Note: the PDK is modified. The flow below ran on ASAP7 with modified .lib files, in which the cells' delays, pin capacitances and power were randomly rescaled. The results are therefore not those of the original ASAP7. The other PDK files (.lef, .gds, wire RC) are unchanged.

--- src/rtl/io_port_if.sv ---
// Port-side bundle between the processor/host and io_port_peripheral.
// slave = the peripheral, master = whoever drives the processor and host sides.
interface io_port_if #(
  parameter int DATA_W = 16
);
  logic [DATA_W-1:0] outputPort;
  logic              out_wr;
  logic [DATA_W-1:0] inputPort;
  logic              in_rd;
  logic              interrupt;
  logic              irq_en;
  logic [DATA_W-1:0] host_rd_data;
  logic              host_rd_valid;
  logic              host_rd_ready;
  logic [DATA_W-1:0] host_wr_data;
  logic              host_wr_valid;
  logic              host_wr_ready;
  logic              tx_ovf;

  modport slave (
    input  outputPort, out_wr, in_rd, irq_en, host_rd_ready, host_wr_data, host_wr_valid,
    output inputPort, interrupt, host_rd_data, host_rd_valid, host_wr_ready, tx_ovf
  );

  modport master (
    output outputPort, out_wr, in_rd, irq_en, host_rd_ready, host_wr_data, host_wr_valid,
    input  inputPort, interrupt, host_rd_data, host_rd_valid, host_wr_ready, tx_ovf
  );
endinterface

--- src/rtl/io_port_peripheral.sv ---
// Processor-side I/O peer: TX FIFO (processor -> host), RX FIFO (host -> processor), pulsed IRQ.
// Optional IO_PEER_LOOPBACK_EN adds a loopback input that moves TX head words into the RX FIFO.
module io_port_peripheral #(
  parameter int DATA_W     = 16,
  parameter int FIFO_DEPTH = 8,
  parameter int IRQ_PULSE  = 2
) (
  input  logic clk,
  input  logic rst,
`ifdef IO_PEER_LOOPBACK_EN
  input  logic loopback,
`endif
  io_port_if.slave bus
);
  localparam int AW = $clog2(FIFO_DEPTH);
  localparam int PW = AW + 1;
  localparam int CW = $clog2(IRQ_PULSE + 1);

  typedef enum logic [1:0] {ST_IDLE, ST_PULSE, ST_WAIT} irq_state_e;

  logic [FIFO_DEPTH-1:0][DATA_W-1:0] tx_mem_q, tx_mem_d, rx_mem_q, rx_mem_d;
  logic [PW-1:0] tx_wr_q, tx_wr_d, tx_rd_q, tx_rd_d;
  logic [PW-1:0] rx_wr_q, rx_wr_d, rx_rd_q, rx_rd_d;
  logic          tx_ovf_q, tx_ovf_d;
  irq_state_e    state_q, state_d;
  logic [CW-1:0] cnt_q, cnt_d;

  logic tx_empty, tx_full, rx_empty, rx_full;
  logic tx_pop_host, tx_pop, tx_push;
  logic rx_pop, rx_push_host, rx_push, lb_xfer;
  logic [DATA_W-1:0] tx_head, rx_head, rx_push_data;

  // Extra MSB on the pointers separates full from empty when the index bits match.
  assign tx_empty = (tx_wr_q == tx_rd_q);
  assign tx_full  = (tx_wr_q[PW-1] != tx_rd_q[PW-1]) && (tx_wr_q[AW-1:0] == tx_rd_q[AW-1:0]);
  assign rx_empty = (rx_wr_q == rx_rd_q);
  assign rx_full  = (rx_wr_q[PW-1] != rx_rd_q[PW-1]) && (rx_wr_q[AW-1:0] == rx_rd_q[AW-1:0]);
  assign tx_head  = tx_mem_q[tx_rd_q[AW-1:0]];
  assign rx_head  = rx_mem_q[rx_rd_q[AW-1:0]];

  always_comb begin
    tx_pop_host  = bus.host_rd_ready & ~tx_empty;
    rx_pop       = bus.in_rd & ~rx_empty;
    rx_push_host = bus.host_wr_valid & (~rx_full | rx_pop);
`ifdef IO_PEER_LOOPBACK_EN
    // Loopback only uses idle FIFO ports: host pop and host push both win over it.
    lb_xfer      = loopback & ~tx_empty & ~tx_pop_host & ~rx_full & ~rx_push_host;
`else
    lb_xfer      = 1'b0;
`endif
    tx_pop       = tx_pop_host | lb_xfer;
    tx_push      = bus.out_wr & (~tx_full | tx_pop);
    rx_push      = rx_push_host | lb_xfer;
    rx_push_data = rx_push_host ? bus.host_wr_data : tx_head;

    tx_mem_d = tx_mem_q;
    rx_mem_d = rx_mem_q;
    if (tx_push) tx_mem_d[tx_wr_q[AW-1:0]] = bus.outputPort;
    if (rx_push) rx_mem_d[rx_wr_q[AW-1:0]] = rx_push_data;

    tx_wr_d  = tx_push ? tx_wr_q + PW'(1) : tx_wr_q;
    tx_rd_d  = tx_pop  ? tx_rd_q + PW'(1) : tx_rd_q;
    rx_wr_d  = rx_push ? rx_wr_q + PW'(1) : rx_wr_q;
    rx_rd_d  = rx_pop  ? rx_rd_q + PW'(1) : rx_rd_q;
    tx_ovf_d = tx_ovf_q | (bus.out_wr & tx_full & ~tx_pop);
  end

  always_comb begin
    state_d = state_q;
    cnt_d   = cnt_q;
    case (state_q)
      ST_IDLE: begin
        if (bus.irq_en && !rx_empty) begin
          state_d = ST_PULSE;
          cnt_d   = '0;
        end
      end
      ST_PULSE: begin
        if (cnt_q == CW'(IRQ_PULSE - 1)) state_d = ST_WAIT;
        else                             cnt_d   = cnt_q + CW'(1);
      end
      ST_WAIT: begin
        if (rx_pop) state_d = ST_IDLE;
      end
      default: state_d = ST_IDLE;
    endcase
  end

  always_ff @(posedge clk) begin
    tx_mem_q <= tx_mem_d;
    rx_mem_q <= rx_mem_d;
  end

  always_ff @(posedge clk) begin
    if (rst) begin
      tx_wr_q  <= '0;
      tx_rd_q  <= '0;
      rx_wr_q  <= '0;
      rx_rd_q  <= '0;
      tx_ovf_q <= 1'b0;
      state_q  <= ST_IDLE;
      cnt_q    <= '0;
    end else begin
      tx_wr_q  <= tx_wr_d;
      tx_rd_q  <= tx_rd_d;
      rx_wr_q  <= rx_wr_d;
      rx_rd_q  <= rx_rd_d;
      tx_ovf_q <= tx_ovf_d;
      state_q  <= state_d;
      cnt_q    <= cnt_d;
    end
  end

  assign bus.inputPort     = rx_empty ? '0 : rx_head;
  assign bus.host_rd_data  = tx_empty ? '0 : tx_head;
  assign bus.host_rd_valid = ~tx_empty;
  assign bus.host_wr_ready = ~rx_full;
  assign bus.interrupt     = (state_q == ST_PULSE);
  assign bus.tx_ovf        = tx_ovf_q;
endmodule
--- src/flat_wrapper.sv ---
// flat-port wrapper written by rule: the top's interface ports become plain ports
module io_port_peripheral_flat 
#(
  parameter int DATA_W     = 16,
  parameter int FIFO_DEPTH = 8,
  parameter int IRQ_PULSE  = 2
)
  (clk, rst, bus_outputPort, bus_out_wr, bus_in_rd, bus_irq_en, bus_host_rd_ready, bus_host_wr_data, bus_host_wr_valid, bus_inputPort, bus_interrupt, bus_host_rd_data, bus_host_rd_valid, bus_host_wr_ready, bus_tx_ovf);
  io_port_if #(.DATA_W(DATA_W)) bus_i ();
  input  logic clk;
  input  logic rst;
  input wire logic [$bits(bus_i.outputPort)-1:0] bus_outputPort;
  input wire logic [$bits(bus_i.out_wr)-1:0] bus_out_wr;
  input wire logic [$bits(bus_i.in_rd)-1:0] bus_in_rd;
  input wire logic [$bits(bus_i.irq_en)-1:0] bus_irq_en;
  input wire logic [$bits(bus_i.host_rd_ready)-1:0] bus_host_rd_ready;
  input wire logic [$bits(bus_i.host_wr_data)-1:0] bus_host_wr_data;
  input wire logic [$bits(bus_i.host_wr_valid)-1:0] bus_host_wr_valid;
  output wire logic [$bits(bus_i.inputPort)-1:0] bus_inputPort;
  output wire logic [$bits(bus_i.interrupt)-1:0] bus_interrupt;
  output wire logic [$bits(bus_i.host_rd_data)-1:0] bus_host_rd_data;
  output wire logic [$bits(bus_i.host_rd_valid)-1:0] bus_host_rd_valid;
  output wire logic [$bits(bus_i.host_wr_ready)-1:0] bus_host_wr_ready;
  output wire logic [$bits(bus_i.tx_ovf)-1:0] bus_tx_ovf;
  assign bus_i.outputPort = bus_outputPort;
  assign bus_i.out_wr = bus_out_wr;
  assign bus_i.in_rd = bus_in_rd;
  assign bus_i.irq_en = bus_irq_en;
  assign bus_i.host_rd_ready = bus_host_rd_ready;
  assign bus_i.host_wr_data = bus_host_wr_data;
  assign bus_i.host_wr_valid = bus_host_wr_valid;
  assign bus_inputPort = bus_i.inputPort;
  assign bus_interrupt = bus_i.interrupt;
  assign bus_host_rd_data = bus_i.host_rd_data;
  assign bus_host_rd_valid = bus_i.host_rd_valid;
  assign bus_host_wr_ready = bus_i.host_wr_ready;
  assign bus_tx_ovf = bus_i.tx_ovf;
  io_port_peripheral #(.DATA_W(DATA_W), .FIFO_DEPTH(FIFO_DEPTH), .IRQ_PULSE(IRQ_PULSE)) u_core (.clk(clk), .rst(rst), .bus(bus_i));
endmodule
--- config.mk ---
export PLATFORM = asap7
export DESIGN_NAME = io_port_peripheral_flat
export DESIGN_NICKNAME = d
export VERILOG_FILES = /design/src/rtl/io_port_if.sv /design/src/rtl/io_port_peripheral.sv /design/src/flat_wrapper.sv
export SDC_FILE = /design/constraint.sdc
export NUM_CORES = 1
export LEC_CHECK = 0
export BUFFER_PORTS_ARGS = -buffer_cell BUFx4_ASAP7_75t_R
export CORE_UTILIZATION = 35
export CORNER = WC
export DETAILED_ROUTE_END_ITERATION = 10
export SETUP_SLACK_MARGIN = 20.0
export SYNTH_ARGS = -nofsm -noshare
export SYNTH_HDL_FRONTEND = slang
export SYNTH_SLANG_ARGS = --single-unit
export WC_NLDM_LIB_FILES = /design/modified/asap7sc7p5t_AO_RVT_SS_nldm_211120.lib /design/modified/asap7sc7p5t_INVBUF_RVT_SS_nldm_220122.lib /design/modified/asap7sc7p5t_OA_RVT_SS_nldm_211120.lib /design/modified/asap7sc7p5t_SIMPLE_RVT_SS_nldm_211120.lib /design/modified/asap7sc7p5t_SEQ_RVT_SS_nldm_220123.lib
--- constraint.sdc ---
# times in ps, capacitances in fF
create_clock -name clk -period 1340 [get_ports clk]
set_input_delay 67 -clock clk [delete_from_list [all_inputs] [get_ports clk]]
set_output_delay 67 -clock clk [all_outputs]
set_load 1 [all_outputs]
--- asap7_excerpts/config.mk ---
# Excerpt of asap7/config.mk
# The design's config.mk overrides what is set with ?=.
export DONT_USE_CELLS          = *x1p*_ASAP7* *xp*_ASAP7*
export DONT_USE_CELLS          += SDF* ICG*
export IO_PLACER_H             ?= M4
export IO_PLACER_V             ?= M5
export MIN_ROUTING_LAYER       ?= M2
export MIN_CLK_ROUTING_LAYER   ?= M4
export MAX_ROUTING_LAYER       ?= M7
--- asap7_excerpts/tech.lef ---
# Excerpt of asap7/lef/asap7_tech_1x_201209.lef
LAYER M1
  TYPE ROUTING ;
  DIRECTION VERTICAL ;
  PITCH 0.036 ;
  WIDTH 0.018 ;
END M1
LAYER M2
  TYPE ROUTING ;
  DIRECTION HORIZONTAL ;
  WIDTH 0.018 ;
  PITCH 0.045 0.036 ;
END M2
LAYER M3
  TYPE ROUTING ;
  DIRECTION VERTICAL ;
  PITCH 0.036 ;
  WIDTH 0.018 ;
END M3
LAYER M4
  TYPE ROUTING ;
  DIRECTION HORIZONTAL ;
  PITCH 0.048 ;
  WIDTH 0.024 ;
END M4
LAYER M5
  TYPE ROUTING ;
  DIRECTION VERTICAL ;
  PITCH 0.048 ;
  WIDTH 0.024 ;
END M5
LAYER M6
  TYPE ROUTING ;
  DIRECTION HORIZONTAL ;
  PITCH 0.064 ;
  WIDTH 0.032 ;
END M6
LAYER M7
  TYPE ROUTING ;
  DIRECTION VERTICAL ;
  PITCH 0.064 ;
  WIDTH 0.032 ;
  TYPE ROUTING ;
  DIRECTION VERTICAL ;
END M7
# Excerpt of asap7/lef/asap7sc7p5t_28_R_1x_220121a.lef
SITE asap7sc7p5t
  CLASS CORE ;
  SIZE 0.054 BY 0.270 ;
END asap7sc7p5t
--- asap7_excerpts/setRC.tcl ---
# Excerpt of asap7/setRC.tcl
# kohm/um and fF/um, for estimates until the routed wires are extracted.
set_layer_rc -layer M2 -resistance 4.62311E-02 -capacitance 1.84542E-01
set_layer_rc -layer M3 -resistance 3.63251E-02 -capacitance 1.53955E-01
set_layer_rc -layer M4 -resistance 2.03083E-02 -capacitance 1.89434E-01
set_layer_rc -layer M5 -resistance 1.93005E-02 -capacitance 1.71593E-01
set_layer_rc -layer M6 -resistance 1.18619E-02 -capacitance 1.76146E-01
set_layer_rc -layer M7 -resistance 1.25311E-02 -capacitance 1.47030E-01
set_wire_rc -signal -resistance 3.23151E-02 -capacitance 1.73323E-01
set_wire_rc -clock -resistance 5.13971E-02 -capacitance 1.44549E-01
--- asap7_excerpts/modified/cells.lib ---
/* modified .lib (not the original values) */
/* Excerpt of the modified library that the flow read. It holds, for a selection of cell families,
   the type with the most total area after synthesis of run 1. It also covers part of the worst
   setup path after synthesis of run 1. Some of that path's arcs have their delay table, with only
   the index points near the path's slews and loads. Where several tables fit an arc's edges, the
   slowest sets its delay; tables that set no delay on this path are left out. Further tables are
   examples, with their first few index points only. Units and nominal conditions, the same in each
   file, are given once. Everything else is left out. */
/* /design/modified/asap7sc7p5t_AO_RVT_SS_nldm_211120.lib (modified) */
library (asap7sc7p5t_AO_RVT_SS_nldm_211120) {
  delay_model : table_lookup;
  capacitive_load_unit (1,ff);
  leakage_power_unit : "1pW";
  time_unit : "1ps";
  voltage_unit : "1V";
  nom_voltage : 0.63;
  lu_table_template (delay_template_7x7_x1) {
    variable_1 : input_net_transition;
    variable_2 : total_output_net_capacitance;
  }
  power_lut_template (power_template_7x7_x1) {
    variable_1 : input_transition_time;
    variable_2 : total_output_net_capacitance;
  }
  cell (AO21x1_ASAP7_75t_R) {
    area : 0.08748;
    leakage_power () {
      value : 1483.88;
    }
    pin (Y) {
      direction : output;
      function : "(A1 * A2) + (B)";
      timing () {
        related_pin : "A1";
        timing_sense : positive_unate;
        timing_type : combinational;
        cell_rise (delay_template_7x7_x1) {
          index_1 ("5, 10");
          index_2 ("0.72, 1.44");
          values ( \
            "27.7194, 33.6178", \
            "29.1378, 35.0398" \
          );
        }
      }
      internal_power () {
        related_pin : "B";
        when : "(!A1 * !A2)";
        rise_power (power_template_7x7_x1) {
          index_1 ("5, 10, 20");
          index_2 ("0.72, 1.44");
          values ( \
            "0.123851, 0.127914", \
            "0.120264, 0.124484", \
            "0.113667, 0.117401" \
          );
        }
      }
    }
    pin (A1) {
      direction : input;
      capacitance : 0.380734;
      rise_capacitance : 0.380734;
      fall_capacitance : 0.375224;
    }
    pin (A2) {
      direction : input;
      capacitance : 0.390906;
      rise_capacitance : 0.39073;
      fall_capacitance : 0.390906;
    }
    pin (B) {
      direction : input;
      capacitance : 0.391564;
      rise_capacitance : 0.388752;
      fall_capacitance : 0.391564;
    }
  }
}
/* /design/modified/asap7sc7p5t_INVBUF_RVT_SS_nldm_220122.lib (modified) */
library (asap7sc7p5t_INVBUF_RVT_SS_nldm_211120) {
  lu_table_template (delay_template_7x7_x1) {
    variable_1 : input_net_transition;
    variable_2 : total_output_net_capacitance;
  }
  power_lut_template (power_template_7x7_x1) {
    variable_1 : input_transition_time;
    variable_2 : total_output_net_capacitance;
  }
  cell (BUFx12f_ASAP7_75t_R) {
    area : 0.26244;
    pin (Y) {
      direction : output;
      function : "A";
      timing () {
        related_pin : "A";
        timing_sense : positive_unate;
        timing_type : combinational;
        cell_fall (delay_template_7x7_x1) {
          index_1 ("10, 20, 40, 80");
          index_2 ("5.76, 11.52");
          values ( \
            "30.3433, 34.4731", \
            "34.5806, 38.7227", \
            "42.7272, 46.9644", \
            "54.5822, 59.0468" \
          );
        }
      }
    }
    pin (A) {
      direction : input;
      capacitance : 1.5013;
      rise_capacitance : 1.5013;
      fall_capacitance : 1.50063;
    }
  }
  cell (BUFx2_ASAP7_75t_R) {
    area : 0.0729;
    leakage_power () {
      value : 2074.49;
    }
    pin (Y) {
      direction : output;
      function : "A";
      internal_power () {
        related_pin : "A";
        rise_power (power_template_7x7_x1) {
          index_1 ("5, 10");
          index_2 ("1.44, 2.88");
          values ( \
            "0.168429, 0.1761", \
            "0.1661, 0.173515" \
          );
        }
      }
    }
    pin (A) {
      direction : input;
      capacitance : 0.349485;
      rise_capacitance : 0.349485;
      fall_capacitance : 0.349399;
    }
  }
  cell (BUFx6f_ASAP7_75t_R) {
    area : 0.1458;
    pin (Y) {
      direction : output;
      function : "A";
      timing () {
        related_pin : "A";
        timing_sense : positive_unate;
        timing_type : combinational;
        cell_fall (delay_template_7x7_x1) {
          index_1 ("10, 20, 40");
          index_2 ("5.76, 11.52");
          values ( \
            "34.0853, 40.7299", \
            "38.3091, 45.0273", \
            "46.5245, 53.2075" \
          );
        }
      }
    }
    pin (A) {
      direction : input;
      capacitance : 0.772276;
      rise_capacitance : 0.772276;
      fall_capacitance : 0.771434;
    }
  }
  cell (INVx1_ASAP7_75t_R) {
    area : 0.04374;
    leakage_power () {
      value : 869.804;
    }
    pin (Y) {
      direction : output;
      function : "!A";
      timing () {
        related_pin : "A";
        timing_sense : negative_unate;
        timing_type : combinational;
        cell_rise (delay_template_7x7_x1) {
          index_1 ("5, 10");
          index_2 ("0.72, 1.44");
          values ( \
            "13.8111, 20.3264", \
            "16.2706, 22.8309" \
          );
        }
      }
    }
    pin (A) {
      direction : input;
      capacitance : 0.555615;
      rise_capacitance : 0.555615;
      fall_capacitance : 0.554988;
    }
  }
}
/* /design/modified/asap7sc7p5t_OA_RVT_SS_nldm_211120.lib (modified) */
library (asap7sc7p5t_OA_RVT_SS_nldm_211120) {
  lu_table_template (delay_template_7x7_x1) {
    variable_1 : input_net_transition;
    variable_2 : total_output_net_capacitance;
  }
  cell (OA211x2_ASAP7_75t_R) {
    area : 0.11664;
    leakage_power () {
      value : 2469.19;
    }
    pin (Y) {
      direction : output;
      function : "(A1 * B * C) + (A2 * B * C)";
      timing () {
        related_pin : "A1";
        timing_sense : positive_unate;
        timing_type : combinational;
        cell_rise (delay_template_7x7_x1) {
          index_1 ("5, 10, 20");
          index_2 ("1.44, 2.88, 5.76");
          values ( \
            "60.9126, 71.417, 89.0006", \
            "63.1465, 73.6251, 91.23", \
            "67.9141, 78.4234, 95.9975" \
          );
        }
      }
    }
    pin (A1) {
      direction : input;
      capacitance : 0.330338;
      rise_capacitance : 0.328539;
      fall_capacitance : 0.330338;
    }
    pin (A2) {
      direction : input;
      capacitance : 0.351424;
      rise_capacitance : 0.351424;
      fall_capacitance : 0.351096;
    }
    pin (B) {
      direction : input;
      capacitance : 0.266408;
      rise_capacitance : 0.266408;
      fall_capacitance : 0.262753;
    }
    pin (C) {
      direction : input;
      capacitance : 0.273864;
      rise_capacitance : 0.273864;
      fall_capacitance : 0.268836;
    }
  }
}
/* /design/modified/asap7sc7p5t_SIMPLE_RVT_SS_nldm_211120.lib (modified) */
library (asap7sc7p5t_SIMPLE_RVT_SS_nldm_211120) {
  lu_table_template (delay_template_7x7_x1) {
    variable_1 : input_net_transition;
    variable_2 : total_output_net_capacitance;
  }
  cell (AND3x1_ASAP7_75t_R) {
    area : 0.08748;
    leakage_power () {
      value : 1311.79;
    }
    pin (Y) {
      direction : output;
      function : "(A * B * C)";
      timing () {
        related_pin : "B";
        timing_sense : positive_unate;
        timing_type : combinational;
        cell_rise (delay_template_7x7_x1) {
          index_1 ("20, 40");
          index_2 ("0.72, 1.44, 2.88");
          values ( \
            "61.2727, 70.9072, 87.7252", \
            "69.0099, 78.5921, 95.3834" \
          );
        }
      }
    }
    pin (A) {
      direction : input;
      capacitance : 0.389554;
      rise_capacitance : 0.388403;
      fall_capacitance : 0.389554;
    }
    pin (B) {
      direction : input;
      capacitance : 0.362904;
      rise_capacitance : 0.362904;
      fall_capacitance : 0.356409;
    }
    pin (C) {
      direction : input;
      capacitance : 0.362344;
      rise_capacitance : 0.362344;
      fall_capacitance : 0.354592;
    }
  }
  cell (NAND2x1_ASAP7_75t_R) {
    area : 0.08748;
    leakage_power () {
      value : 836.318;
    }
    pin (Y) {
      direction : output;
      function : "(!A) + (!B)";
      timing () {
        related_pin : "A";
        timing_sense : negative_unate;
        timing_type : combinational;
        cell_rise (delay_template_7x7_x1) {
          index_1 ("5, 10, 20");
          index_2 ("0.72, 1.44");
          values ( \
            "24.7578, 32.6081", \
            "27.4772, 35.395", \
            "33.3284, 41.1981" \
          );
        }
      }
    }
    pin (A) {
      direction : input;
      capacitance : 0.656678;
      rise_capacitance : 0.656678;
      fall_capacitance : 0.633618;
    }
    pin (B) {
      direction : input;
      capacitance : 0.656355;
      rise_capacitance : 0.65629;
      fall_capacitance : 0.656355;
    }
  }
  cell (NOR2x1_ASAP7_75t_R) {
    area : 0.08748;
    leakage_power () {
      value : 1068.5;
    }
    pin (Y) {
      direction : output;
      function : "(!A * !B)";
      timing () {
        related_pin : "A";
        timing_sense : negative_unate;
        timing_type : combinational;
        cell_rise (delay_template_7x7_x1) {
          index_1 ("5, 10");
          index_2 ("0.72, 1.44, 2.88");
          values ( \
            "27.8894, 37.1896, 55.587", \
            "31.1536, 40.5228, 58.9958" \
          );
        }
      }
    }
    pin (A) {
      direction : input;
      capacitance : 0.949607;
      rise_capacitance : 0.922223;
      fall_capacitance : 0.949607;
    }
    pin (B) {
      direction : input;
      capacitance : 0.965211;
      rise_capacitance : 0.965211;
      fall_capacitance : 0.96347;
    }
  }
  cell (OR3x1_ASAP7_75t_R) {
    area : 0.08748;
    leakage_power () {
      value : 1369.98;
    }
    pin (Y) {
      direction : output;
      function : "(A) + (B) + (C)";
    }
    pin (A) {
      direction : input;
      capacitance : 0.494261;
      rise_capacitance : 0.494261;
      fall_capacitance : 0.493595;
    }
    pin (B) {
      direction : input;
      capacitance : 0.459813;
      rise_capacitance : 0.453878;
      fall_capacitance : 0.459813;
    }
    pin (C) {
      direction : input;
      capacitance : 0.460282;
      rise_capacitance : 0.452241;
      fall_capacitance : 0.460282;
    }
  }
  cell (OR5x1_ASAP7_75t_R) {
    area : 0.11664;
    pin (Y) {
      direction : output;
      function : "(A) + (B) + (C) + (D) + (E)";
      timing () {
        related_pin : "D";
        timing_sense : positive_unate;
        timing_type : combinational;
        cell_fall (delay_template_7x7_x1) {
          index_1 ("20, 40");
          index_2 ("0.72, 1.44");
          values ( \
            "90.0505, 98.8362", \
            "94.1322, 102.911" \
          );
        }
      }
    }
    pin (A) {
      direction : input;
      capacitance : 0.434752;
      rise_capacitance : 0.434752;
      fall_capacitance : 0.432878;
    }
    pin (B) {
      direction : input;
      capacitance : 0.391265;
      rise_capacitance : 0.385653;
      fall_capacitance : 0.391265;
    }
    pin (C) {
      direction : input;
      capacitance : 0.389875;
      rise_capacitance : 0.382568;
      fall_capacitance : 0.389875;
    }
    pin (D) {
      direction : input;
      capacitance : 0.391027;
      rise_capacitance : 0.382421;
      fall_capacitance : 0.391027;
    }
    pin (E) {
      direction : input;
      capacitance : 0.424503;
      rise_capacitance : 0.415007;
      fall_capacitance : 0.424503;
    }
  }
  cell (XNOR2x2_ASAP7_75t_R) {
    area : 0.16038;
    pin (Y) {
      direction : output;
      function : "(A * B) + (!A * !B)";
      timing () {
        related_pin : "A";
        timing_sense : negative_unate;
        timing_type : combinational;
        when : "!B";
        cell_fall (delay_template_7x7_x1) {
          index_1 ("80, 160");
          index_2 ("1.44, 2.88, 5.76");
          values ( \
            "129.812, 140.047, 156.517", \
            "153.466, 163.607, 180.104" \
          );
        }
      }
    }
    pin (A) {
      direction : input;
      capacitance : 0.61349;
      rise_capacitance : 0.612936;
      fall_capacitance : 0.61349;
    }
    pin (B) {
      direction : input;
      capacitance : 0.583978;
      rise_capacitance : 0.583978;
      fall_capacitance : 0.526081;
    }
  }
  cell (XOR2x2_ASAP7_75t_R) {
    area : 0.16038;
    leakage_power () {
      value : 3126.95;
    }
    pin (Y) {
      direction : output;
      function : "(A * !B) + (!A * B)";
    }
    pin (A) {
      direction : input;
      capacitance : 0.576133;
      rise_capacitance : 0.532785;
      fall_capacitance : 0.576133;
    }
    pin (B) {
      direction : input;
      capacitance : 0.612786;
      rise_capacitance : 0.612786;
      fall_capacitance : 0.607343;
    }
  }
}
/* /design/modified/asap7sc7p5t_SEQ_RVT_SS_nldm_220123.lib (modified) */
library (asap7sc7p5t_SEQ_RVT_SS_nldm_220123) {
  lu_table_template (delay_template_7x7) {
    variable_1 : input_net_transition;
    variable_2 : total_output_net_capacitance;
  }
  power_lut_template (passive_power_template_7x1) {
    variable_1 : input_transition_time;
  }
  cell (DFFHQNx1_ASAP7_75t_R) {
    area : 0.2916;
    leakage_power () {
      value : 2077.84;
    }
    pin (QN) {
      direction : output;
      function : "IQN";
      timing () {
        related_pin : "CLK";
        timing_sense : non_unate;
        timing_type : rising_edge;
        cell_rise (delay_template_7x7) {
          index_1 ("5, 10, 20");
          index_2 ("1.44, 2.88, 5.76");
          values ( \
            "130.874, 152.27, 188.37", \
            "133.955, 155.361, 191.455", \
            "140.24, 161.638, 197.746" \
          );
        }
      }
    }
    pin (CLK) {
      direction : input;
      capacitance : 0.326046;
      rise_capacitance : 0.325994;
      fall_capacitance : 0.326046;
      internal_power () {
        when : "(!D * !QN)";
        fall_power (passive_power_template_7x1) {
          index_1 ("5, 10");
          values ( \
            "0.618284, 0.615403" \
          );
        }
      }
    }
    pin (D) {
      direction : input;
      capacitance : 0.38305;
      rise_capacitance : 0.38305;
      fall_capacitance : 0.37862;
    }
    ff (IQN,IQNN) {
      clocked_on : "CLK";
      next_state : "!D";
    }
  }
}
The following results are with the modified .lib, not the original.
* Word-level counts from Yosys, hierarchy flattened
Index checks and enable logic that the tools add are counted.
** Storage, ports and cells
- Input port bits :: 39
- Flip-flop bits (word level) :: 277
- Output and inout port bits :: 36
- Logic and storage cells :: 91
** Cells by class
- Bitwise logic cells :: 14
- Equal/unequal tests :: 13
- Reductions and logical operators :: 10
- Muxes and demuxes :: 20
- Add/sub/neg operators :: 5
- Magnitude comparators :: 6
** Operators with widths (count)
- $bwmux W128 :: 2
- $mux W16 :: 7
- $bmux W16 S3 :: 2
- $demux W16 S3 :: 2
- $add A4 B1 Y4 const B :: 4
- $lt A3 B4 Y1 const B :: 4
- $mux W2 :: 5
- $eq A4 B4 Y1 :: 2
- $and A1 B1 Y1 :: 6
- $eq A3 B3 Y1 :: 2
- $ge A3 B1 Y1 const B :: 2
- $ne A2 B1 Y1 const B :: 3
- $pmux W2 S3 :: 1
- $reduce_and A3 Y1 :: 2
- $logic_and A1 B1 Y1 :: 5
- $not A1 Y1 :: 5
- $eq A2 B1 Y1 const B :: 2
- $pmux W2 S2 :: 1
- $or A1 B1 Y1 :: 3
- $add A2 B1 Y2 const B :: 1
- $eq A2 B2 Y1 const B :: 1
- $logic_not A2 Y1 :: 1
- $ne A1 B1 Y1 :: 2
- $ne A2 B2 Y1 const B :: 1
- 2 further kinds :: 2

* Longest topological paths before layout
Gate-level depths: netlist of run 1.
- Depth after elaboration :: 7
- Gate-level depth with buffers :: 9

* Worst setup path after synthesis of run 1
Ideal clock, no wire load.
- Path kind :: flip-flop to flip-flop
- Start point :: reg u_core.rx_wr_q[3]
- End point :: reg u_core.rx_wr_q[0]
- Path slack :: 688.4 ps
- Period minus slack after synthesis :: 651.6 ps
- Data required time :: 1292.6 ps
- Stages on the path, launching flop included :: 9
- Arrival time :: 604.2 ps
- Path buffers :: 4
- Cells stage by stage :: DFFHQNx1 XNOR2x2 OR5x1 BUFx6f BUFx12f BUFx12f NAND2x1 AND3x1 BUFx3
** On the way
- Cells in the longest elaborated chain, start to end :: 5
- Elaborated cells on any way between the ends :: 8
** Ends and longest elaborated chain
- from (decl) :: line io_port_peripheral.sv:23 : logic [PW-1:0] rx_wr_q, rx_wr_d, rx_rd_q, rx_rd_d;
- from (signal assigned) :: line io_port_peripheral.sv:106 : rx_wr_q <= rx_wr_d;
- $eq A4 B4 Y1 / $ne A1 B1 Y1 (equally long branches) :: line io_port_peripheral.sv:36, io_port_peripheral.sv:37
- $not A1 Y1 / $logic_and A1 B1 Y1 (equally long branches) :: line io_port_peripheral.sv:43, io_port_peripheral.sv:37
- $and A1 B1 Y1 / $not A1 Y1 (equally long branches) :: line io_port_peripheral.sv:43, io_port_peripheral.sv:44
- $or A1 B1 Y1 * :: line io_port_peripheral.sv:44 : rx_push_host = bus.host_wr_valid & (~rx_full | rx_pop);
- $and A1 B1 Y1 * :: line io_port_peripheral.sv:44
Mark *: on every way between the ends. The rest lies on a longest branch, timed or not.
A chain may end at the register's enable or synchronous reset.

* Worst setup path in the final report of run 1
- Start point :: reg u_core.rx_rd_q[0]
- End point :: out bus_inputPort[12]
** On the way
- Cells in the longest elaborated chain, start to end :: 3
- Elaborated cells on any way between the ends :: 4
** Ends and longest elaborated chain
- from (decl) :: line io_port_peripheral.sv:23
- from (signal assigned) :: line io_port_peripheral.sv:107 : rx_rd_q <= rx_rd_d;
- $bmux W16 S3 :: line io_port_peripheral.sv:39 : assign rx_head = rx_mem_q[rx_rd_q[AW-1:0]];
- $mux W16 (not written as such) :: line io_port_peripheral.sv:39
- $mux W16 * :: line io_port_peripheral.sv:114 : assign bus.inputPort = rx_empty ? '0 : rx_head;
- to (decl) :: line flat_wrapper.sv:19 : output wire logic [$bits(bus_i.inputPort)-1:0] bus_inputPort;
Mark *: on every way between the ends. The rest lies on a longest branch, timed or not. The select of a mux whose other input is x is not followed.

* Cells and area after synthesis of run 1, for the excerpt's cell types
** Instances and area
- DFFHQNx1 :: count 277, area 80.773 um^2
- AO21x1 :: count 266, area 23.270 um^2
- BUFx2 :: count 310, area 22.599 um^2
- AND3x1 :: count 257, area 22.482 um^2
- OA211x2 :: count 129, area 15.047 um^2
- NAND2x1 :: count 131, area 11.460 um^2
- INVx1 :: count 247, area 10.804 um^2
- OR3x1 :: count 69, area 6.036 um^2
- BUFx6f :: count 23, area 3.353 um^2
- BUFx12f :: count 6, area 1.575 um^2
- XOR2x2 :: count 7, area 1.123 um^2
- XNOR2x2 :: count 3, area 0.481 um^2
- NOR2x1 :: count 5, area 0.437 um^2
- OR5x1 :: count 2, area 0.233 um^2
- other types (18) :: count 208, area 22.322 um^2
- all cells :: count 1940, area 221.995 um^2

* Slew, load and delay along the worst setup path after synthesis of run 1
Ideal clock, no wire load.
** Start of the path
- Path kind :: flip-flop to flip-flop
- Launch clock arrival :: 0.0 ps
** Arcs
- DFFHQNx1 :: timing arc CLK -> QN, edge in and out rise -> rise, input transition 0.0 ps, load 2.49 fF, arc delay 143.4 ps, output arrival 143.4 ps
- XNOR2x2 :: timing arc A -> Y, edge in and out rise -> fall, input transition 91.5 ps, load 1.20 fF, arc delay 131.5 ps, output arrival 274.9 ps
- OR5x1 :: timing arc D -> Y, edge in and out fall -> fall, input transition 35.5 ps, load 0.77 fF, arc delay 93.8 ps, output arrival 368.8 ps
- BUFx6f :: timing arc A -> Y, edge in and out fall -> fall, input transition 33.3 ps, load 8.23 fF, arc delay 46.6 ps, output arrival 415.4 ps
- BUFx12f :: timing arc A -> Y, edge in and out fall -> fall, input transition 25.5 ps, load 5.05 fF, arc delay 36.3 ps, output arrival 451.7 ps
- BUFx12f :: timing arc A -> Y, edge in and out fall -> fall, input transition 14.7 ps, load 6.98 fF, arc delay 33.2 ps, output arrival 484.9 ps
- NAND2x1 :: timing arc A -> Y, edge in and out fall -> rise, input transition 16.5 ps, load 0.36 fF, arc delay 27.4 ps, output arrival 512.3 ps
- AND3x1 :: timing arc B -> Y, edge in and out rise -> rise, input transition 27.7 ps, load 0.41 fF, arc delay 60.1 ps, output arrival 572.4 ps
- BUFx3 :: timing arc A -> Y, edge in and out rise -> rise, input transition 27.1 ps, load 0.38 fF, arc delay 31.8 ps, output arrival 604.2 ps
** At the end point
- Arrival time :: 604.2 ps
- Data required time :: 1292.6 ps
- Path slack :: 688.4 ps

The following results are with the modified .lib, not the original.
==> flow_summary.ini, run 1 <==
[yosys]
synth_top_area_frac = 0.364
syn_area_per_cell_um2 = 0.114
synth_top_cell_by_area = DFFHQNx1
yosys-top-cells-count = 310 x BUFx2, 277 x DFFHQNx1, 266 x AO21x1, 257 x AND3x1, 247 x INVx1
ys_types = 32
synthesis.nets = 1979
synth_area_leaders = DFFHQNx1 36%, AO21x1 10%, BUFx2 10%
ys.flop_type = DFFHQNx1
post-synth-top-count-cell = BUFx2
synth_area_um2 = 222
async_flop_share = 0
seq_area_frac_synth = 0.364
ys_seq_elements = 277
synth_cells = 1940
synth_warnings = 1

[sta]
setup_viol = 0
maxSlewHeadroom = 0.225
finalCritPeriodShare = 0.732
rsz0062_at_grt = no
min_period_ps = 980
slew_viol_final = 0
clock_skew_ps = 10.6
fmax_mhz = 1020
hold_violations = 0
setup_tns_ps = 0
worst-slew-pin-transition_ps = 248

[cells_and_area]
finish.net_count = 1712
utilization = 0.346
nFillCells = 2892
final-seq-area_um2 = 80.9
multi_input_comb_area_um2 = 94.6
drive_above_1_share = 0.222
syn_to_final_growth_pct = -2.90
antennaDiodeCount = 0

[clock_tree]
cts_num_sinks = 277
htree_num_levels = 1
clock_latency_ps = 141
clock_path_buffers = 3
path_clk_slew_ps = 22
tritoncts = built
cts_root_buf = BUFx8
cts_buffers = 21

[floorplanning]
start_util = 0.356
rows = 92
die_w_um = 27.2
die_area_um2 = 739
core-area_um2 = 624
ioPinCount = 75
dieHeight_um = 27.2

[worst_setup_path]
path_max_fanout = 103
cp_slowest_stage_delay_ps = 284
crit_chain = BUFx6f, NAND2x1, OA211x2, OR3x1, AND3x1, BUFx4
cp_data_arrival_time_ps = 913
end_kind = output port
path_buf_inv = 2
cpLargestDelayFamily = flip-flops
crit_slowest_cell = DFFHQNx3
cp.required_ps = 1273
critPathKind = flip-flop to output port
start_kind = flip-flop

[routing]
avgViaCountPerCell = 7.49
ant_nets = 0
drtIter0Drc = 305
detail_route.first_pass.iterations = 4
vias = 14400
wl_per_cell_um = 2.38
drt-total-wl_um = 4570
drc_errors = 0

[power_and_ir_drop]
p_leak_nw = 2470
p_per_area_nw_per_um2 = 3240
peakVddDrop_uv = 1050

[global_routing]
grt_start_max_net_pins = 112
grt_overflow_total = 0
grt_pass1_wl_um = 6890
grt_pass1_vias = 12800
grt_use_total = 0.0722

[placed_design]
dp_hpwl_um = 2720
place.port_buffers = 74
finalWeightedCongestion = 0.550

[run]
maxCapViolations = 0

[worst_hold_path]
hp-class = input pin to flip-flop

[run_status]
outcome = complete, no violations
-- logic make-up after synthesis --
kind of cell / count (synthesis) / share of synthesized area
buf+inv: 679 / 0.210
simple gates: 510 / 0.208
flops: 277 / 0.364
compound gates: 461 / 0.208
xor+xnor: 13 / 0.00959
-- worst reg2reg max path, stage delays in order (launching register included) --
cell	delay, ps
DFFHQNx3	284
XOR2x2	164
OR5x1	51
BUFx6f	73
BUFx6f	111
AND3x1	128
AO21x1	32
-- power by group --
group / total [mW] / leakage (nW) / switching [mW] / internal [mW]
Combinational: 0.167 / 1770 / 0.0504 / 0.115
Sequential: 0.362 / 523 / 0.0165 / 0.345
Clock: 0.169 / 182 / 0.0587 / 0.110
-- stage by stage --
| step | hold WS [ps] | total power [mW] | cells | instance area, um^2 | worst slack (ps) |
|---|---|---|---|---|---|
| 2_1_floorplan | 89.7 | 0.553 | 1940 | 222 | 688 |
| 3_3_place_gp | 115 | 0.535 | 1842 | 205 | 484 |
| 3_5_place_dp | 116 | 0.536 | 1842 | 205 | 479 |
| 4_1_cts | 0.191 | 0.701 | 1916 | 215 | 358 |
| 5_1_grt | 0.647 | 0.716 | 1917 | 216 | 326 |
| 6_report | 7.49 | 0.699 | 1917 | 216 | 360 |
-- layout make-up --
type,instances,share of cell area
repair buffers,142,0.0678
multi-input cells,984,0.439
well taps,231,0.0312
clock inverters,9,0.00298
inverters,247,0.0503
clock buffers,27,0.0336
flip-flops and latches,277,0.375
-- routing by layer --
metal  vias up  routed length (um)  global-route usage
M6           0                   0                   0
M4          81                 349              0.0124
M3         680                2160               0.143
M2        8009                1970               0.183
M7           -                   0                   0
M5           0                  99              0.0122
M1        5589                   -                   -
-- what timing repair did --
item / in CTS / in global routing
gates resized for setup: 0 / 0
setup buffers: 0 / 0
endpoints found under the hold margin: 56 / 1
hold buffers: 38 / 1
-- state kept, by name, indices dropped and copies added, names as in the netlist --
| signal | count |
|---|---|
| u_core.tx_wr_q | 4 |
| u_core.tx_mem_q | 128 |
| u_core.bus.tx_ovf | 1 |
| u_core.rx_rd_q | 4 |
| u_core.state_q | 2 |
| u_core.cnt_q | 2 |
| u_core.tx_rd_q | 4 |
| u_core.rx_mem_q | 128 |
| u_core.rx_wr_q | 4 |
-- path summary, 6_finish.rpt --
kind / start / to / slack [ps] / cells past startpoint
max: u_core.rx_rd_q[0] / bus_inputPort[12] / 360 / 6
min: bus_host_wr_data[15] / u_core.rx_mem_q[127] / 7 / 3
max reg2reg: u_core.rx_rd_q[0] / u_core.rx_mem_q[26] / 465 / 6
min reg2reg: u_core.tx_mem_q[68] / u_core.tx_mem_q[68] / 147 / 2
-- placed cells by master, fill, tap and decap left out, types with 18 or more instances in the layout --
cell	count
DFFHQNx1	271
BUFx6f	29
NAND2x1	131
OA21x2	21
INVx1	244
AO21x1	266
BUFx2	40
OA211x2	129
OR3x1	69
BUFx4	74
AOI21x1	37
BUFx16f	18
AND3x1	257
(Power assumes the default switching activity.)
==> run 2, diff against run 1 <==
==> constraint.sdc (replaced) <==
# times in ps, capacitances in fF
create_clock -name clk -period 940 [get_ports clk]
set_input_delay 47 -clock clk [delete_from_list [all_inputs] [get_ports clk]]
set_output_delay 47 -clock clk [all_outputs]
set_load 1 [all_outputs]
The following results are with the modified .lib, not the original.
==> run 2 against run 1 <==
  * Highest routed layer unchanged
  * Cell count grew 2.3%
  * Critical endpoint is now bus_host_rd_data[10]
  * Register-to-register slack lost 290 ps
  * Critical path depth shrank 1
  * Total power grew 44%
  * Hold slack lost 0.24 ps
  * Largest cell class unchanged
==> flow_summary.ini, run 2 (synthesis gave the netlist of run 1 again) <==
[sta]
rsz0062_at_grt = no
holdWs_ps = 7.25
fmax_mhz = 1110
worst-slew-pin-transition_ps = 305
finalCritPeriodShare = 0.955
slew_viol_final = 0
clock_skew_ps = 10.6
hold_violations = 0
setup_tns_ps = 0
setup_viol = 0
maxSlewHeadroom = 0.0477
min_period_ps = 897

[global_routing]
grt_pass1_wl_um = 7280
grt_overflow_total = 0
grt_start_max_net_pins = 113
grt_pass1_vias = 13400
grt_use_total = 0.0769

[clock_tree]
cts_buffers = 22
clock_path_buffers = 3
cts_num_sinks = 277
tritoncts = built
postCtsSetupBuffers = 0
path_clk_slew_ps = 21
htree_num_levels = 1
clock_latency_ps = 143
cts_root_buf = BUFx8

[floorplanning]
dieHeight_um = 27.2
rows = 92
die_area_um2 = 739
die_w_um = 27.2
start_util = 0.356
core-area_um2 = 624
ioPinCount = 75

[cells_and_area]
drive_above_1_share = 0.242
utilization = 0.352
layout_commonest_cell = DFFHQNx1
reg_top3 = u_core.rx_mem_q x128, u_core.tx_mem_q x128
final_cell_mix = 271 x DFFHQNx1, 266 x AO21x1, 257 x AND3x1, 243 x INVx1, 131 x NAND2x1
syn_to_final_growth_pct = -1.18
finish.net_count = 1753
antennaDiodeCount = 0

[power_and_ir_drop]
clkPwrFrac = 0.246
p_leak_nw = 2550
switchingPower_mw = 0.179
p_seq_frac = 0.513
swShare = 0.178
combPwrFrac = 0.241
internal-power_mw = 0.823
p_per_area_nw_per_um2 = 4580
peakVddDrop_uv = 1500

[worst_hold_path]
hold_start = bus_host_wr_data[14]
whs_endpoint = u_core.rx_mem_q[46]
holdPathStages = 3
hp-class = input pin to flip-flop

[worst_setup_path]
crit-reg2reg-launch = u_core.tx_rd_q[2]
cp_data_arrival_time_ps = 850
path_max_fanout = 112
critPathKind = flip-flop to output port
r2r-end = u_core.tx_wr_q[2]
r2r_setup_slack_ps = 172
rr_worst_depth = 6
end_kind = output port
cp.required_ps = 893
start_kind = flip-flop

[routing]
avgViaCountPerCell = 7.47
drtIter0Drc = 329
vias = 14600
drc_errors = 0
ant_nets = 0
detail_route.first_pass.iterations = 4
wl_per_cell_um = 2.47
drt-total-wl_um = 4840

[placed_design]
place.port_buffers = 74
dp_hpwl_um = 2770
finalWeightedCongestion = 0.549

[run]
maxCapViolations = 0

[run_status]
outcome = complete, no violations
run 2: cell count changes in the layout (fill, tap and decap cells not counted):
cell,previous run,this run
BUFx2,40,79
BUFx6f,29,35
BUFx12f,2,0
BUFx16f,18,20
INVx4,3,1
BUFx10,0,1
BUFx4f,3,2
INVx1,244,243
INVx2,7,8
INVx3,2,3
run 2: layer usage:
metal	share of wire	GRT usage	wire, um	up-vias
M1	-	-	-	5673
M2	0.41	0.188	1960	8081
M3	0.48	0.156	2330	789
M4	0.092	0.0171	445	101
M5	0.021	0.0123	101	0
M6	0	0	0	0
M7	0	0	0	-
run 2: power groups by stage:
stage	Clock [mW]	Combinational (mW)	Sequential, mW
4_1_cts	0.249	0.242	0.516
6_report	0.247	0.242	0.515
2_1_floorplan	0	0.263	0.524
3_3_place_gp	0	0.234	0.527
5_1_grt	0.258	0.254	0.518
3_5_place_dp	0	0.236	0.528
run 2: repair_timing:
action                                  CTS  global route
hold buffers                             72             0
gates resized for setup                   1             2
endpoints found under the setup margin    3             2
pin swaps                                 0             0
hold endpoints to repair                268             0
run 2: area by class of cell:
| type | count | area (um^2) |
|---|---|---|
| flip-flops and latches | 277 | 80.9 |
| fillers | 2940 | 404 |
| multi-input cells | 984 | 94.6 |
| inverters | 247 | 10.9 |
| well taps | 231 | 6.74 |
| clock inverters | 8 | 0.539 |
| clock buffers | 32 | 7.68 |
| repair buffers | 182 | 18.1 |
run 2: worst max-delay path by stage:
stage	slack (ps)	from	end	cells past startpoint
6_report	43	u_core.tx_rd_q[0]	bus_host_rd_data[10]	5
5_1_grt	21	u_core.tx_rd_q[0]	bus_host_rd_data[10]	6
4_1_cts	43	u_core.rx_rd_q[0]	bus_inputPort[2]	7
3_5_place_dp	152	u_core.tx_rd_q[0]	bus_host_rd_data[10]	6
3_3_place_gp	153	u_core.tx_rd_q[0]	bus_host_rd_data[6]	6
2_1_floorplan	288	u_core.rx_wr_q[3]	u_core.rx_wr_q[0]	8
run 2: critical path, cell delays in order (launching register included):
cell,delay [ps]
DFFHQNx3,185
BUFx6f,90
OA211x2,200
OR3x1,60
AND3x1,53
BUFx4,59
run 2: stage by stage:
stage	area, um^2	total power, mW	worst slack [ps]	cells
2_1_floorplan	222	0.788	288	1940
3_3_place_gp	206	0.761	153	1849
3_5_place_dp	206	0.764	152	1849
4_1_cts	219	1.01	42.6	1961
5_1_grt	219	1.03	21.3	1961
6_report	219	1.00	42.8	1961
==> run 3, diff against run 2 <==
--- a/config.mk
+++ b/config.mk
@@ -5,10 +5,12 @@
 export SDC_FILE = /design/constraint.sdc
 export NUM_CORES = 1
 export LEC_CHECK = 0
+export ABC_AREA = 1
 export BUFFER_PORTS_ARGS = -buffer_cell BUFx4_ASAP7_75t_R
-export CORE_UTILIZATION = 35
+export CORE_UTILIZATION = 50
 export CORNER = WC
 export DETAILED_ROUTE_END_ITERATION = 10
+export PLACE_DENSITY = 0.69
 export SETUP_SLACK_MARGIN = 20.0
 export SYNTH_ARGS = -nofsm -noshare
 export SYNTH_HDL_FRONTEND = slang
The following results are with the modified .lib, not the original.
==> run 3 against run 2 <==
  * Worst setup slack gained 17 ps
  * Critical path depth grew 2
  * Clock skew grew 2.7 ps
  * Sequential share of layout area shrank 3.2 points
  * First-iteration DRC count shrank 13%
  * Hold slack lost 1.0 ps
  * Flip-flop and latch count is the same
  * Via count grew 5.4%
  * Critical path type unchanged
  * Critical endpoint is now bus_inputPort[11]
  * Largest power group unchanged
==> flow_summary.ini, run 3 <==
[run_status]
outcome = complete, no violations

[placed_design]
dp_hpwl_um = 3220
finalWeightedCongestion = 0.556
pre_cts_slack_ps = 106
place.port_buffers = 74

[routing]
drt-total-wl_um = 4830
drtIter0Drc = 286
ant_nets = 0
detail_route.first_pass.iterations = 3
wl_per_cell_um = 2.41
drc_errors = 0
vias = 15400
avgViaCountPerCell = 7.71

[sta]
worst-slew-pin-transition_ps = 291
setup_tns_ps = 0
clock_skew_ps = 13.2
hold_violations = 0
fmax_mhz = 1140
min_period_ps = 881
setup_viol = 0
slew_viol_final = 0
finalCritPeriodShare = 0.937
maxSlewHeadroom = 0.0892
rsz0062_at_grt = no
fin_ws_ps = 59.4

[yosys]
synth_area_um2 = 219
ys_seq_elements = 277
synth_area_leaders = DFFHQNx1 37%, AOI21x1 28%, INVx1 6.6%
synth_top_cell_by_area = DFFHQNx1
synth_top_area_frac = 0.368
yosys-top-cells-count = 524 x AOI21x1, 332 x INVx1, 277 x DFFHQNx1, 116 x AO21x1, 87 x BUFx2
async_flop_share = 0
synthesis.nets = 1783
synth_cells = 1744
synth_warnings = 1
syn_area_per_cell_um2 = 0.126
seq_area_frac_synth = 0.368
post-synth-top-count-cell = AOI21x1
ys_types = 30
ys.flop_type = DFFHQNx1

[cells_and_area]
layout_commonest_cell = AOI21x1
finish.net_count = 1860
drive_above_1_share = 0.165
final_cell_mix = 524 x AOI21x1, 325 x INVx1, 273 x DFFHQNx1, 116 x AO21x1, 79 x BUFx4
nFillCells = 2292
reg_top3 = u_core.rx_mem_q x128, u_core.tx_mem_q x128
antennaDiodeCount = 0
syn_to_final_growth_pct = 9.54

[clock_tree]
cts_num_sinks = 277
tritoncts = built
clock_latency_ps = 169
clock_path_buffers = 3
cts_root_buf = BUFx4
path_clk_slew_ps = 23
cts_buffers = 42
htree_num_levels = 2

[floorplanning]
core-area_um2 = 434
die_w_um = 22.9
die_area_um2 = 527
start_util = 0.505
rows = 77
ioPinCount = 75
dieHeight_um = 22.9

[global_routing]
grt_pass1_vias = 13900
grt_use_total = 0.111
grt_pass1_wl_um = 7480
grt_overflow_total = 0
grt_start_max_net_pins = 67

[worst_setup_path]
path_max_fanout = 66
cp.required_ps = 893
start_kind = flip-flop
end_kind = output port
cp_data_arrival_time_ps = 834
r2r_setup_slack_ps = 87
critPathKind = flip-flop to output port

[power_and_ir_drop]
peakVddDrop_uv = 1690
p_per_area_nw_per_um2 = 4590
p_leak_nw = 2520

[run]
maxCapViolations = 0

[worst_hold_path]
hp-class = input pin to flip-flop
run 3: cells by family (layout without fill, tap and decap cells):
logic type                after synthesis  count (layout)  synth area share
AOI/OAI and AO/OA                     767             767             0.417
xor gates and xnor gates                7               7           0.00512
buffers and inverters                 471             574             0.119
DFF                                   277             277             0.368
and+or+nand+nor                       222             222            0.0904
run 3: where the power goes:
part           internal, mW  switching (mW)
registers             0.525          0.0243
clock network         0.169          0.0803
logic                 0.165           0.137
total                 0.859           0.242
run 3: path summary, 6_finish.rpt:
check / start / end / cells after the start
setup reg to reg: u_core.rx_wr_q[2] / u_core.rx_mem_q[126] / 10
hold reg to reg: u_core.bus.tx_ovf / u_core.bus.tx_ovf / 1
hold / removal: bus_host_wr_data[15] / u_core.rx_mem_q[111] / 5
setup / recovery: u_core.rx_rd_q[0] / bus_inputPort[11] / 7
run 3: per-stage QoR:
stage | cell area [um^2] | cells | util | hold WS [ps] | power (mW)
floorplan | 219 | 1744 | - | 66.4 | 0.807
global placement | 227 | 1884 | 0.522 | 108 | 0.860
finish | 240 | 2001 | 0.553 | 6.21 | 1.10
global route | 240 | 2001 | 0.553 | 0.333 | 1.14
CTS | 239 | 1993 | 0.551 | 0.0402 | 1.11
detailed placement | 227 | 1886 | 0.523 | 109 | 0.864
run 3: worst max-delay path, cell delays in order (launching register included):
cell	delay [ps]
DFFHQNx3	200
BUFx10	85
INVx4	28
BUFx8	85
OR3x1	51
AND3x1	72
AOI221x1	37
BUFx4	59
run 3: what timing repair did:
item | in CTS | in global routing
setup buffers | 1 | 3
gates resized for setup | 4 | 4
pin swaps | 2 | 2
hold endpoints to repair | 185 | 24
setup endpoints to repair | 17 | 23
hold buffers | 36 | 5
run 3: layout make-up:
cell class	instances	area (um^2)	area share
Inverter	340	15.2	0.0633
Clock inverter	4	0.233	0.000971
Timing Repair Buffer	164	17.8	0.0739
Sequential cell	277	80.9	0.336
Multi-Input combinational cell	996	113	0.469
Clock buffer	66	9.10	0.0379
Tap cell	154	4.49	0.0187
run 3: routing by layer:
metal	vias up	GRT usage	wire (um)
M6	0	0	0
M3	793	0.232	2470
M7	-	0	0
M4	125	0.0279	436
M1	5947	-	-
M2	8570	0.255	1800
M5	0	0.0224	127
